<file path="config.mk">
export PLATFORM = asap7
export DESIGN_NAME = tick_irq_flat
export DESIGN_NICKNAME = d
export VERILOG_FILES = /design/src/rtl/tick_irq_if.sv /design/src/rtl/tick_irq.sv /design/src/flat_wrapper.sv
export SDC_FILE = /design/constraint.sdc
export NUM_CORES = 1
export LEC_CHECK = 0
export BUFFER_PORTS_ARGS = -buffer_cell BUFx2_ASAP7_75t_R
export CORE_AREA = 1 1 9.2 12.6
export CORNER = BC
export CTS_BUF_LIST = BUFx16f_ASAP7_75t_R
export CTS_CLUSTER_DIAMETER = 5
export DETAILED_ROUTE_END_ITERATION = 10
export DIE_AREA = 0 0 10.2 13.6
export GPL_ROUTABILITY_DRIVEN = 0
export GPL_TIMING_DRIVEN = 0
export PLACE_DENSITY = 0.74
export SETUP_SLACK_MARGIN = 15.0
export SLEW_MARGIN = 40
export SYNTH_ARGS = -nofsm -noshare
export SYNTH_HDL_FRONTEND = slang
export SYNTH_SLANG_ARGS = --single-unit
</file>
<file path="constraint.sdc">
# times in ps, capacitances in fF
create_clock -name clk -period 290 [get_ports clk]
set_clock_uncertainty 5 [all_clocks]
set_input_delay 58 -clock clk [delete_from_list [all_inputs] [get_ports clk]]
set_output_delay 58 -clock clk [all_outputs]
set_load 2 [all_outputs]
</file>
<file path="src/rtl/tick_irq_if.sv">
// CPU I/O bus bundle for the tick/interrupt timer: write/read strobes,
// address, write data and combinational read data.
interface tick_irq_if;
  logic        io_wr;
  logic        io_rd;
  logic [15:0] io_addr;
  logic [15:0] io_dout;
  logic [15:0] io_din;

  modport master (
    output io_wr,
    output io_rd,
    output io_addr,
    output io_dout,
    input  io_din
  );

  modport slave (
    input  io_wr,
    input  io_rd,
    input  io_addr,
    input  io_dout,
    output io_din
  );
endinterface

</file>
<file path="src/rtl/tick_irq.sv">
// Free-running 16-bit tick counter with reload, pending/lost tracking and a
// two-state interrupt requester that defers delivery while a fetch completes.
module tick_irq #(
  parameter logic [15:0] BASE = 16'h2000
) (
  input  logic        clk,
  input  logic        resetq,
  tick_irq_if.slave   io,
  input  logic        fetch_pending,
  output logic        interrupt
);

  typedef enum logic [0:0] {
    ST_IDLE = 1'b0,
    ST_REQ  = 1'b1
  } state_t;

  state_t      state_q, state_d;
  logic [15:0] ticks_q, ticks_d;
  logic [15:0] reload_q, reload_d;
  logic        run_q, run_d;
  logic        ie_q, ie_d;
  logic        pend_q, pend_d;
  logic [3:0]  lost_q, lost_d;

  logic        wr_ticks_s;
  logic        wr_reload_s;
  logic        wr_ctrl_s;
  logic        wr_lost_s;
  logic        overflow_s;
  logic        deliver_s;
  logic        unused_rd_s;

  // Reads are side-effect free, so the read strobe carries no information here.
  assign unused_rd_s = io.io_rd;

  assign wr_ticks_s  = io.io_wr && (io.io_addr == BASE);
  assign wr_reload_s = io.io_wr && (io.io_addr == (BASE + 16'd1));
  assign wr_ctrl_s   = io.io_wr && (io.io_addr == (BASE + 16'd2));
  assign wr_lost_s   = io.io_wr && (io.io_addr == (BASE + 16'd3));

  // A software TICKS write in the wrap cycle swallows the overflow event.
  assign overflow_s  = run_q && (ticks_q == 16'hFFFF) && !wr_ticks_s;
  assign deliver_s   = interrupt;

  // Interrupt line: only in REQ and only when no fetch is in flight.
  always_comb begin
    interrupt = 1'b0;
    if (state_q == ST_REQ) begin
      interrupt = !fetch_pending;
    end else begin
      interrupt = 1'b0;
    end
  end

  // Register-map next-state: counter, reload, control bits and lost counter.
  always_comb begin
    ticks_d  = ticks_q;
    reload_d = reload_q;
    run_d    = run_q;
    ie_d     = ie_q;
    pend_d   = pend_q;
    lost_d   = lost_q;

    if (wr_ticks_s) begin
      ticks_d = io.io_dout;
    end else if (overflow_s) begin
      ticks_d = reload_q;
    end else if (run_q) begin
      ticks_d = ticks_q + 16'd1;
    end else begin
      ticks_d = ticks_q;
    end

    if (wr_reload_s) begin
      reload_d = io.io_dout;
    end else begin
      reload_d = reload_q;
    end

    if (wr_ctrl_s) begin
      run_d = io.io_dout[0];
    end else begin
      run_d = run_q;
    end

    if (deliver_s) begin
      ie_d = 1'b0;
    end else if (wr_ctrl_s) begin
      ie_d = io.io_dout[1];
    end else begin
      ie_d = ie_q;
    end

    // A fresh event outranks both delivery and a software clear.
    if (overflow_s) begin
      pend_d = 1'b1;
    end else if (deliver_s) begin
      pend_d = 1'b0;
    end else if (wr_ctrl_s && io.io_dout[2]) begin
      pend_d = 1'b0;
    end else begin
      pend_d = pend_q;
    end

    if (wr_lost_s) begin
      lost_d = 4'd0;
    end else if (overflow_s && pend_q && (lost_q != 4'hF)) begin
      lost_d = lost_q + 4'd1;
    end else begin
      lost_d = lost_q;
    end
  end

  // Interrupt FSM; leaving REQ looks at next-cycle IE/PEND so a disable never
  // leaves a stale request able to fire.
  always_comb begin
    state_d = state_q;
    case (state_q)
      ST_IDLE: begin
        if (pend_q && ie_q) begin
          state_d = ST_REQ;
        end else begin
          state_d = ST_IDLE;
        end
      end
      ST_REQ: begin
        if (deliver_s || !ie_d || !pend_d) begin
          state_d = ST_IDLE;
        end else begin
          state_d = ST_REQ;
        end
      end
      default: state_d = ST_IDLE;
    endcase
  end

  // State registers.
  always_ff @(posedge clk or negedge resetq) begin
    if (!resetq) begin
      state_q  <= ST_IDLE;
      ticks_q  <= 16'd0;
      reload_q <= 16'd0;
      run_q    <= 1'b0;
      ie_q     <= 1'b0;
      pend_q   <= 1'b0;
      lost_q   <= 4'd0;
    end else begin
      state_q  <= state_d;
      ticks_q  <= ticks_d;
      reload_q <= reload_d;
      run_q    <= run_d;
      ie_q     <= ie_d;
      pend_q   <= pend_d;
      lost_q   <= lost_d;
    end
  end

  // Combinational read mux; unmapped addresses read as zero.
  always_comb begin
    io.io_din = 16'd0;
    case (io.io_addr)
      BASE:          io.io_din = ticks_q;
      BASE + 16'd1:  io.io_din = reload_q;
      BASE + 16'd2:  io.io_din = {13'd0, pend_q, ie_q, run_q};
      BASE + 16'd3:  io.io_din = {12'd0, lost_q};
      default:       io.io_din = 16'd0;
    endcase
  end

endmodule

</file>
<file path="src/flat_wrapper.sv">
// flat-port wrapper written by rule: the top's interface ports become plain ports
module tick_irq_flat 
#(
  parameter logic [15:0] BASE = 16'h2000
)
  (clk, resetq, fetch_pending, interrupt, io_io_wr, io_io_rd, io_io_addr, io_io_dout, io_io_din);
  tick_irq_if io_i ();
  input  logic clk;
  input  logic resetq;
  input  logic fetch_pending;
  output logic interrupt;
  input wire logic [$bits(io_i.io_wr)-1:0] io_io_wr;
  input wire logic [$bits(io_i.io_rd)-1:0] io_io_rd;
  input wire logic [$bits(io_i.io_addr)-1:0] io_io_addr;
  input wire logic [$bits(io_i.io_dout)-1:0] io_io_dout;
  output wire logic [$bits(io_i.io_din)-1:0] io_io_din;
  assign io_i.io_wr = io_io_wr;
  assign io_i.io_rd = io_io_rd;
  assign io_i.io_addr = io_io_addr;
  assign io_i.io_dout = io_io_dout;
  assign io_io_din = io_i.io_din;
  tick_irq #(.BASE(BASE)) u_core (.clk(clk), .resetq(resetq), .io(io_i), .fetch_pending(fetch_pending), .interrupt(interrupt));
endmodule
</file>
# --- After elaboration in Yosys (flattened, before gate mapping) ---
# Index checks and enable logic that the tools add are counted.
totals:
  reg_bits: 40
  inputBits: 37
classes:
  n_addsub: 2
  n_eq_ne: 6
  mux: 15
  bitwise: 1
  n_reduce_logical: 18
ops:
  columns: ["op", "count"]
  rows:
  - ["$eq 16x14->1 const B", 4]
  - ["$pmux 16 s4", 1]
  - ["$mux 16", 3]
  - ["$add 16x1->16 const B", 1]
  - ["$eq 16x16->1 const B", 1]
  - ["$logic_and 1x1->1", 10]
  - ["$mux 1", 8]
  - ["$mux 4", 2]
  - ["$add 4x1->4 const B", 1]
  - ["$logic_not 1->1", 4]
  - ["$ne 4x4->1 const B", 1]
  - ["$reduce_bool 3->1", 1]
  - ["$logic_or 1x1->1", 2]
  - ["$pmux 1 s2", 1]
  - ["$reduce_bool 2->1", 1]
  - ["$not 1->1", 1]

# --- Longest topological paths before layout ---
# Gate-level depths: netlist (run 1).
depth:
  depth_word: 10
  depth_mapped: 8

# --- Least setup slack after synthesis (run 1) ---
# Ideal clock, no wire load.
synth_timing:
  path_type: "input to output"
  startpoint: "input port io_io_addr[10]"
  endpoint: "output port io_io_din[10]"
  t_arrival_ps: 224.3
  required_time_ps: 227.0
  slack_ps: 2.7
  stages: 7
  path_buffers: 3
  path_cell_list: "OR4x1 OR5x1 BUFx3 OR4x1 BUFx3 BUFx2 OAI22x1"
synth_via:
  elab_chain_cells: 2
  elab_cells_between_ends: 5
  cone_classes: "4 x eq/ne; 1 x mux"
synth_lines:
  columns: ["element", "line", "text"]
  rows:
  - ["from (decl)", "flat_wrapper.sv:14", "input wire logic [$bits(io_i.io_addr)-1:0] io_io_addr;"]
  - ["$eq 16x14->1", "tick_irq.sv:162", "case (io.io_addr)"]
  - ["$pmux 16 s4 (*)", "tick_irq.sv:162", null]
  - ["to (decl)", "flat_wrapper.sv:16", "output wire logic [$bits(io_i.io_din)-1:0] io_io_din;"]
# Mark *: on every way between the ends. The rest lies on a longest branch, timed or not.

# --- Final worst setup path (run 1) ---
layout_timing:
  startpoint: "input port io_io_addr[11]"
  endpoint: "output port io_io_din[14]"
# The elaborated chain is that of the path after synthesis.

==> results.tsv, run 1 <==
stage	metric	value	unit
clock_network	htree_levels	2	
final_layout	drive_gt1_frac	0.354	
hold_path	hp-class	in -> reg	
job	maxCapViolations	0	
power_and_ir_drop	powerDensity	11200	nW/um^2
critical_path	worst-r2r-setup-slack	31	ps
sta	min_period	287	ps
floorplan	dieArea	139	sq um
clock_network	cts_tree	done	
clock_network	clock_latency	32	ps
clock_network	root_buffer	BUFx16f	
critical_path	arrival	224	ps
clock_network	hold_buffers	0	
global_route	grt_pass1_wl	1570	um
clock_network	clkTransAtPathRegs	9	ps
critical_path	cp_max_fo	5	
routing	dr_total_vias	3354	
placed_design	io_buffers	52	
floorplan	start_util	0.443	
critical_path	critPathLaunch	io_io_addr[11]	
routing	via_per_inst	6.76	
final_layout	syn_to_final_growth	27.2	%
floorplan	fp-row-count	42	
routing	wl_per_cell	1.98	um
sta	finalHoldViolCount	0	
critical_path	required	227	ps
yosys	ys_ff_latch	40	
power_and_ir_drop	power	0.582	mW
sta	worst_pin_slew	133	ps
routing	m3_length	541	um
yosys	avgSynthCellArea	0.133	sq um
sta	max_freq	3480	MHz
sta	slew_headroom	0.583	
clock_network	cts.sinks	40	
sta	rsz0062_at_grt	true	
yosys	synth_cells	307	
final_layout	num_antenna_cells	0	
global_route	grt_pass1_vias	3254	
placed_design	dpl.hpwl	719	um
hold_path	min_to	u_core.reload_q[10]	
floorplan	die_h	13.6	um
critical_path	rr_startpoint	u_core.ticks_q[4]	
critical_path	critical_path_class	in -> out	
routing	m4_wirelength	105	um
critical_path	cp-start-kind	input port	
sta	holdWs	36.9	ps
routing	drt_iter0_drc	65	
hold_path	hold_start	io_io_dout[10]	
yosys	yosysWarnings	1	
run_status	status	finished clean	
final_layout	nets	448	
yosys	netlist_area	41.0	sq um
routing	drt_first_pass_iters	4	
routing	ant_nets	0	
critical_path	rr_endpoint	u_core.ticks_q[12]	
final_layout	final_cell_mix	48 x BUFx2, 40 x DFFASRHQNx1, 40 x TIEHIx1, 38 x INVx1, 34 x NAND2x1	
clock_network	clockBufferDepth	2	
sta	setup_viol	0	
final_layout	layout_commonest_cell	BUFx2	
sta	post-route-period-util	0.990	
floorplan	die_w	10.2	um
floorplan	core-area	92.5	sq um
global_route	overflow	0	
global_route	grt_max_degree	41	
routing	drt-total-wl	984	um
yosys	yosysUniqueCellTypes	33	
yosys	synth_seq_area_share	0.370	
routing	drc	0	
yosys	synth-main-ff-cell	DFFASRHQNx1	
power_and_ir_drop	max-vdd-ir-drop	0.00427	V
power_and_ir_drop	leakage	31.7	nW
floorplan	io_pins	54	
critical_path	endpoint_kind	output port	
critical_path	r2r_cells	8	
sta	slew_violations	0	
hold_path	holdPathStages	2	
global_route	grt_use_total	0.0903	
yosys	postSynth.asyncResetShare	1.00	
routing	wirelength_m2	316	um
clock_network	cts_buffers	5	
==> registers in the layout (all words and copies together) (netlist names) <==
name             count
u_core.ticks_q      16
u_core.state_q       1
u_core.pend_q        1
u_core.ie_q          1
u_core.lost_q        4
u_core.reload_q     16
u_core.run_q         1
==> timing repair <==
action	in CTS	in global routing
setup buffers	3	1
gates cloned	2	0
pin swaps	6	0
resized for setup	31	1
endpoints found under the setup margin	12	12
==> kinds of logic (layout without fill, tap and decap cells) <==
group | count (synthesis) | count (layout) | share of synthesized area
flip-flops | 40 | 40 | 0.370
XOR/XNOR | 4 | 4 | 0.0157
AND/OR/NAND/NOR | 120 | 120 | 0.270
AO/OA/AOI/OAI | 84 | 84 | 0.258
other | 1 | 40 | 0.00107
buffers and inverters | 58 | 124 | 0.0850
==> worst max-delay path by stage <==
stage | endpoint | slack (ps) | cells past startpoint
floorplan | io_io_din[10] | 18 | 7
detailed placement | io_io_din[14] | -21 | 9
finish | io_io_din[14] | 3 | 9
global placement | io_io_din[14] | -18 | 9
CTS | io_io_din[14] | 4 | 9
global route | io_io_din[14] | -2 | 9
==> routing by layer <==
| metal | track usage | vias to the layer above | share of wire |
|---|---|---|---|
| M7 | 0 | - | 0 |
| M6 | 0 | 0 | 0 |
| M5 | 0.0204 | 0 | 0.021 |
| M4 | 0.0254 | 28 | 0.11 |
| M3 | 0.207 | 247 | 0.55 |
| M2 | 0.182 | 1816 | 0.32 |
| M1 | - | 1263 | - |
==> critical path: stages <==
cell     delay (ps)
BUFx12f          10
OR4x1            26
OR5x1            27
BUFx3            15
OR4x1            23
BUFx3            18
BUFx12f          16
OAI22x1          11
BUFx3            17
==> power breakdown <==
| group | switching, mW | leakage [nW] | internal [mW] | total [mW] |
|---|---|---|---|---|
| sequential | 0.0188 | 4.69 | 0.188 | 0.207 |
| combinational | 0.0656 | 25.2 | 0.0614 | 0.127 |
| clock | 0.0881 | 1.73 | 0.160 | 0.248 |
| total | 0.172 | 31.7 | 0.410 | 0.582 |
==> synth_stat cells (2+ instances only) <==
master | count | area share
AND5x1 | 2 | 0.0057
AND4x1 | 2 | 0.0050
DFFASRHQNx1 | 40 | 0.37
OA21x2 | 21 | 0.052
NOR2x1 | 13 | 0.028
AO221x2 | 6 | 0.023
OA211x2 | 7 | 0.020
AO21x1 | 6 | 0.013
INVx1 | 37 | 0.039
XNOR2x2 | 4 | 0.016
AO32x1 | 3 | 0.0085
AND2x2 | 5 | 0.011
OAI21x1 | 6 | 0.017
AOI21x1 | 2 | 0.0057
OAI22x1 | 13 | 0.046
BUFx3 | 5 | 0.011
AO22x1 | 9 | 0.029
OR2x2 | 12 | 0.026
OR4x1 | 15 | 0.037
AO221x1 | 8 | 0.028
NAND2x1 | 34 | 0.073
AND3x1 | 19 | 0.041
OR3x1 | 12 | 0.026
OR5x1 | 4 | 0.011
BUFx2 | 14 | 0.025
==> stage by stage <==
stage,worst slack (ps),area (sq um),utilization,TNS (ps),std cells
global route,-2.25,52.1,0.564,-14.8,496
global placement,-18.1,49.0,0.530,-166,482
CTS,4.08,51.9,0.561,0,495
floorplan,18.1,42.8,-,0,346
detailed placement,-20.8,49.0,0.530,-194,482
finish,3.02,52.1,0.564,0,496
==> area by class of cell <==
| type | instances | area [sq um] |
|---|---|---|
| inverter | 37 | 1.62 |
| multi-input combinational | 208 | 22.3 |
| buffer | 21 | 2.13 |
| timing repair buffer | 58 | 4.93 |
| tie | 40 | 1.75 |
| fill | 492 | 40.3 |
| clock buffer | 5 | 1.60 |
| sequential | 40 | 15.2 |
| tap | 84 | 2.45 |
| clock inverter | 3 | 0.175 |
Power figures use the tool's default switching activity.
==> run 2: changes to the inputs <==
Settings changed: PLACE_DENSITY 0.74 to 0.76.
Clock period 290 ps to 237 ps, I/O delays scaled along.
==> results.tsv, run 2 (synthesis gave the netlist of run 1 again) <==
stage	metric	value	unit
placed_design	place_area	49.3	sq um
floorplan	io_pins	54	
routing	drc	0	
power_and_ir_drop	sw_frac_of_total	0.292	
critical_path	cp_max_fo	4	
clock_network	cts_buffers	5	
sta	finalHoldViolCount	0	
power_and_ir_drop	max-vdd-ir-drop	0.00538	V
power_and_ir_drop	intPower	0.525	mW
global_route	grt_pass1_wl	1630	um
critical_path	cpMostUsedCell	BUFx6f	
hold_path	hold_start	io_io_dout[12]	
run_status	violations	negative setup slack	
hold_path	hp-class	in -> reg	
critical_path	arrival	208	ps
routing	dr_total_vias	3492	
placed_design	dpl.hpwl	750	um
sta	worst_slack	-23.2	ps
global_route	grt_use_total	0.0954	
floorplan	die_h	13.6	um
global_route	grt_pass1_vias	3381	
clock_network	clock_latency	32	ps
global_route	grt_max_degree	41	
run_status	status	finished with violations	
sta	final.setup.tns	-265	ps
routing	drt-total-wl	1060	um
global_route	gr-usage-m3	0.221	
critical_path	crit_family	simple AND/OR/NAND/NOR gates	
routing	drt_iter0_drc	64	
final_layout	layout_commonest_cell	BUFx2	
sta	min_period	260	ps
critical_path	crit_path_max_incr_delay	26	ps
critical_path	slowest_stage	OR5x1	
critical_path	rr_endpoint	u_core.ticks_q[9]	
sta	slew_headroom	0.580	
final_layout	final_cell_area	55.6	sq um
floorplan	die_w	10.2	um
final_layout	nets	473	
placed_design	dp_cells	482	
routing	wl_per_cell	2.04	um
power_and_ir_drop	power_frac_seq	0.330	
global_route	grtUsagem2	0.184	
critical_path	required	185	ps
final_layout	top_regs	u_core.reload_q: 16 flops, u_core.ticks_q: 16 flops, u_core.lost_q: 4 flops	
routing	ant_nets	0	
floorplan	dieArea	139	sq um
placed_design	io_buffers	52	
job	maxCapViolations	0	
clock_network	clkTransAtPathRegs	10	ps
routing	via_per_inst	6.70	
final_layout	num_antenna_cells	0	
final_layout	syn_to_final_growth	35.7	%
sta	slew_violations	0	
global_route	overflow	0	
final_layout	layout.cells.non_filler	521	
sta	holdWs	25.7	ps
hold_path	holdPathStages	2	
hold_path	min_to	u_core.reload_q[12]	
power_and_ir_drop	pwr-share-clk	0.405	
clock_network	clockBufferDepth	2	
sta	rsz0062_at_grt	true	
critical_path	worst-r2r-setup-slack	14	ps
critical_path	endpoint_kind	output port	
critical_path	cp-start-kind	input port	
clock_network	hold_buffers	0	
power_and_ir_drop	pwr-share-comb	0.265	
critical_path	rr_startpoint	u_core.ticks_q[2]	
power_and_ir_drop	powerDensity	13300	nW/um^2
power_and_ir_drop	p_sw	0.216	mW
critical_path	critical_path_class	in -> out	
sta	post-route-period-util	1.10	
global_route	m4_usage	0.0308	
floorplan	fp-row-count	42	
floorplan	core-area	92.5	sq um
clock_network	cts_tree	done	
power_and_ir_drop	leakage	38.3	nW
routing	drt_first_pass_iters	4	
final_layout	fillers	481	
critical_path	cp_num_buf_inv	5	
sta	setup_viol	12	
global_route	busiest_layer	M3	
floorplan	start_util	0.443	
critical_path	r2r_cells	8	
clock_network	htree_levels	2	
clock_network	root_buffer	BUFx16f	
clock_network	cts.sinks	40	
sta	max_freq	3840	MHz
critical_path	crit_chain	BUFx6f > OR4x1 > OR5x1 > BUFx3 > OR4x1 > BUFx6f > BUFx6f > OAI22x1 > BUFx3	
final_layout	drive_gt1_frac	0.419	
sta	worst_pin_slew	134	ps
final_layout	final_cell_mix	41 x BUFx2, 40 x BUFx3, 40 x DFFASRHQNx1, 40 x TIEHIx1, 37 x INVx1	
run 2: timing repair:
item / in CTS / in global routing
gates resized for setup: 50 / 18
setup buffers: 18 / 10
endpoints found under the setup margin: 33 / 42
pin swaps: 6 / 14
cloned: 2 / 1
run 2: power by group through the flow:
stage	clock network, mW	registers (mW)	logic (mW)
after floorplan	0	0.253	0.119
after global placement	0	0.256	0.148
after detailed placement	0	0.256	0.150
after CTS	0.301	0.245	0.183
after global routing	0.308	0.245	0.203
final	0.300	0.244	0.196
run 2: layout make-up:
| class | count | area [sq um] | area share |
|---|---|---|---|
| buffer | 21 | 2.83 | 0.0509 |
| clock buffer | 5 | 1.60 | 0.0288 |
| clock inverter | 3 | 0.146 | 0.00262 |
| inverter | 37 | 1.66 | 0.0299 |
| multi-input combinational | 208 | 22.6 | 0.406 |
| sequential | 40 | 15.2 | 0.273 |
| tap | 84 | 2.45 | 0.0440 |
| tie | 40 | 1.75 | 0.0315 |
| timing repair buffer | 83 | 7.45 | 0.134 |
run 2: worst max path at each step:
stage / from / to / slack [ps] / depth (start not counted)
after floorplan: io_io_addr[15] / io_io_din[10] / -2 / 6
after detailed placement: io_io_addr[15] / io_io_din[5] / -48 / 8
after global routing: io_io_addr[10] / io_io_din[14] / -28 / 9
after global placement: io_io_addr[15] / io_io_din[8] / -46 / 8
final: io_io_addr[10] / io_io_din[15] / -23 / 9
after CTS: io_io_addr[10] / io_io_din[6] / -22 / 9
run 2: per-layer routing:
metal / vias to the layer above / wire length (um)
M7: - / 0
M6: 0 / 0
M5: 0 / 28
M4: 32 / 106
M3: 214 / 590
M2: 1933 / 336
M1: 1313 / -
run 2: per-stage QoR:
stage / utilization / total power, mW / worst slack (ps)
final: 0.601 / 0.741 / -23.2
after global routing: 0.601 / 0.756 / -28.1
after CTS: 0.585 / 0.728 / -22.3
after detailed placement: 0.533 / 0.406 / -48.5
after global placement: 0.533 / 0.404 / -45.7
after floorplan: - / 0.372 / -2.31
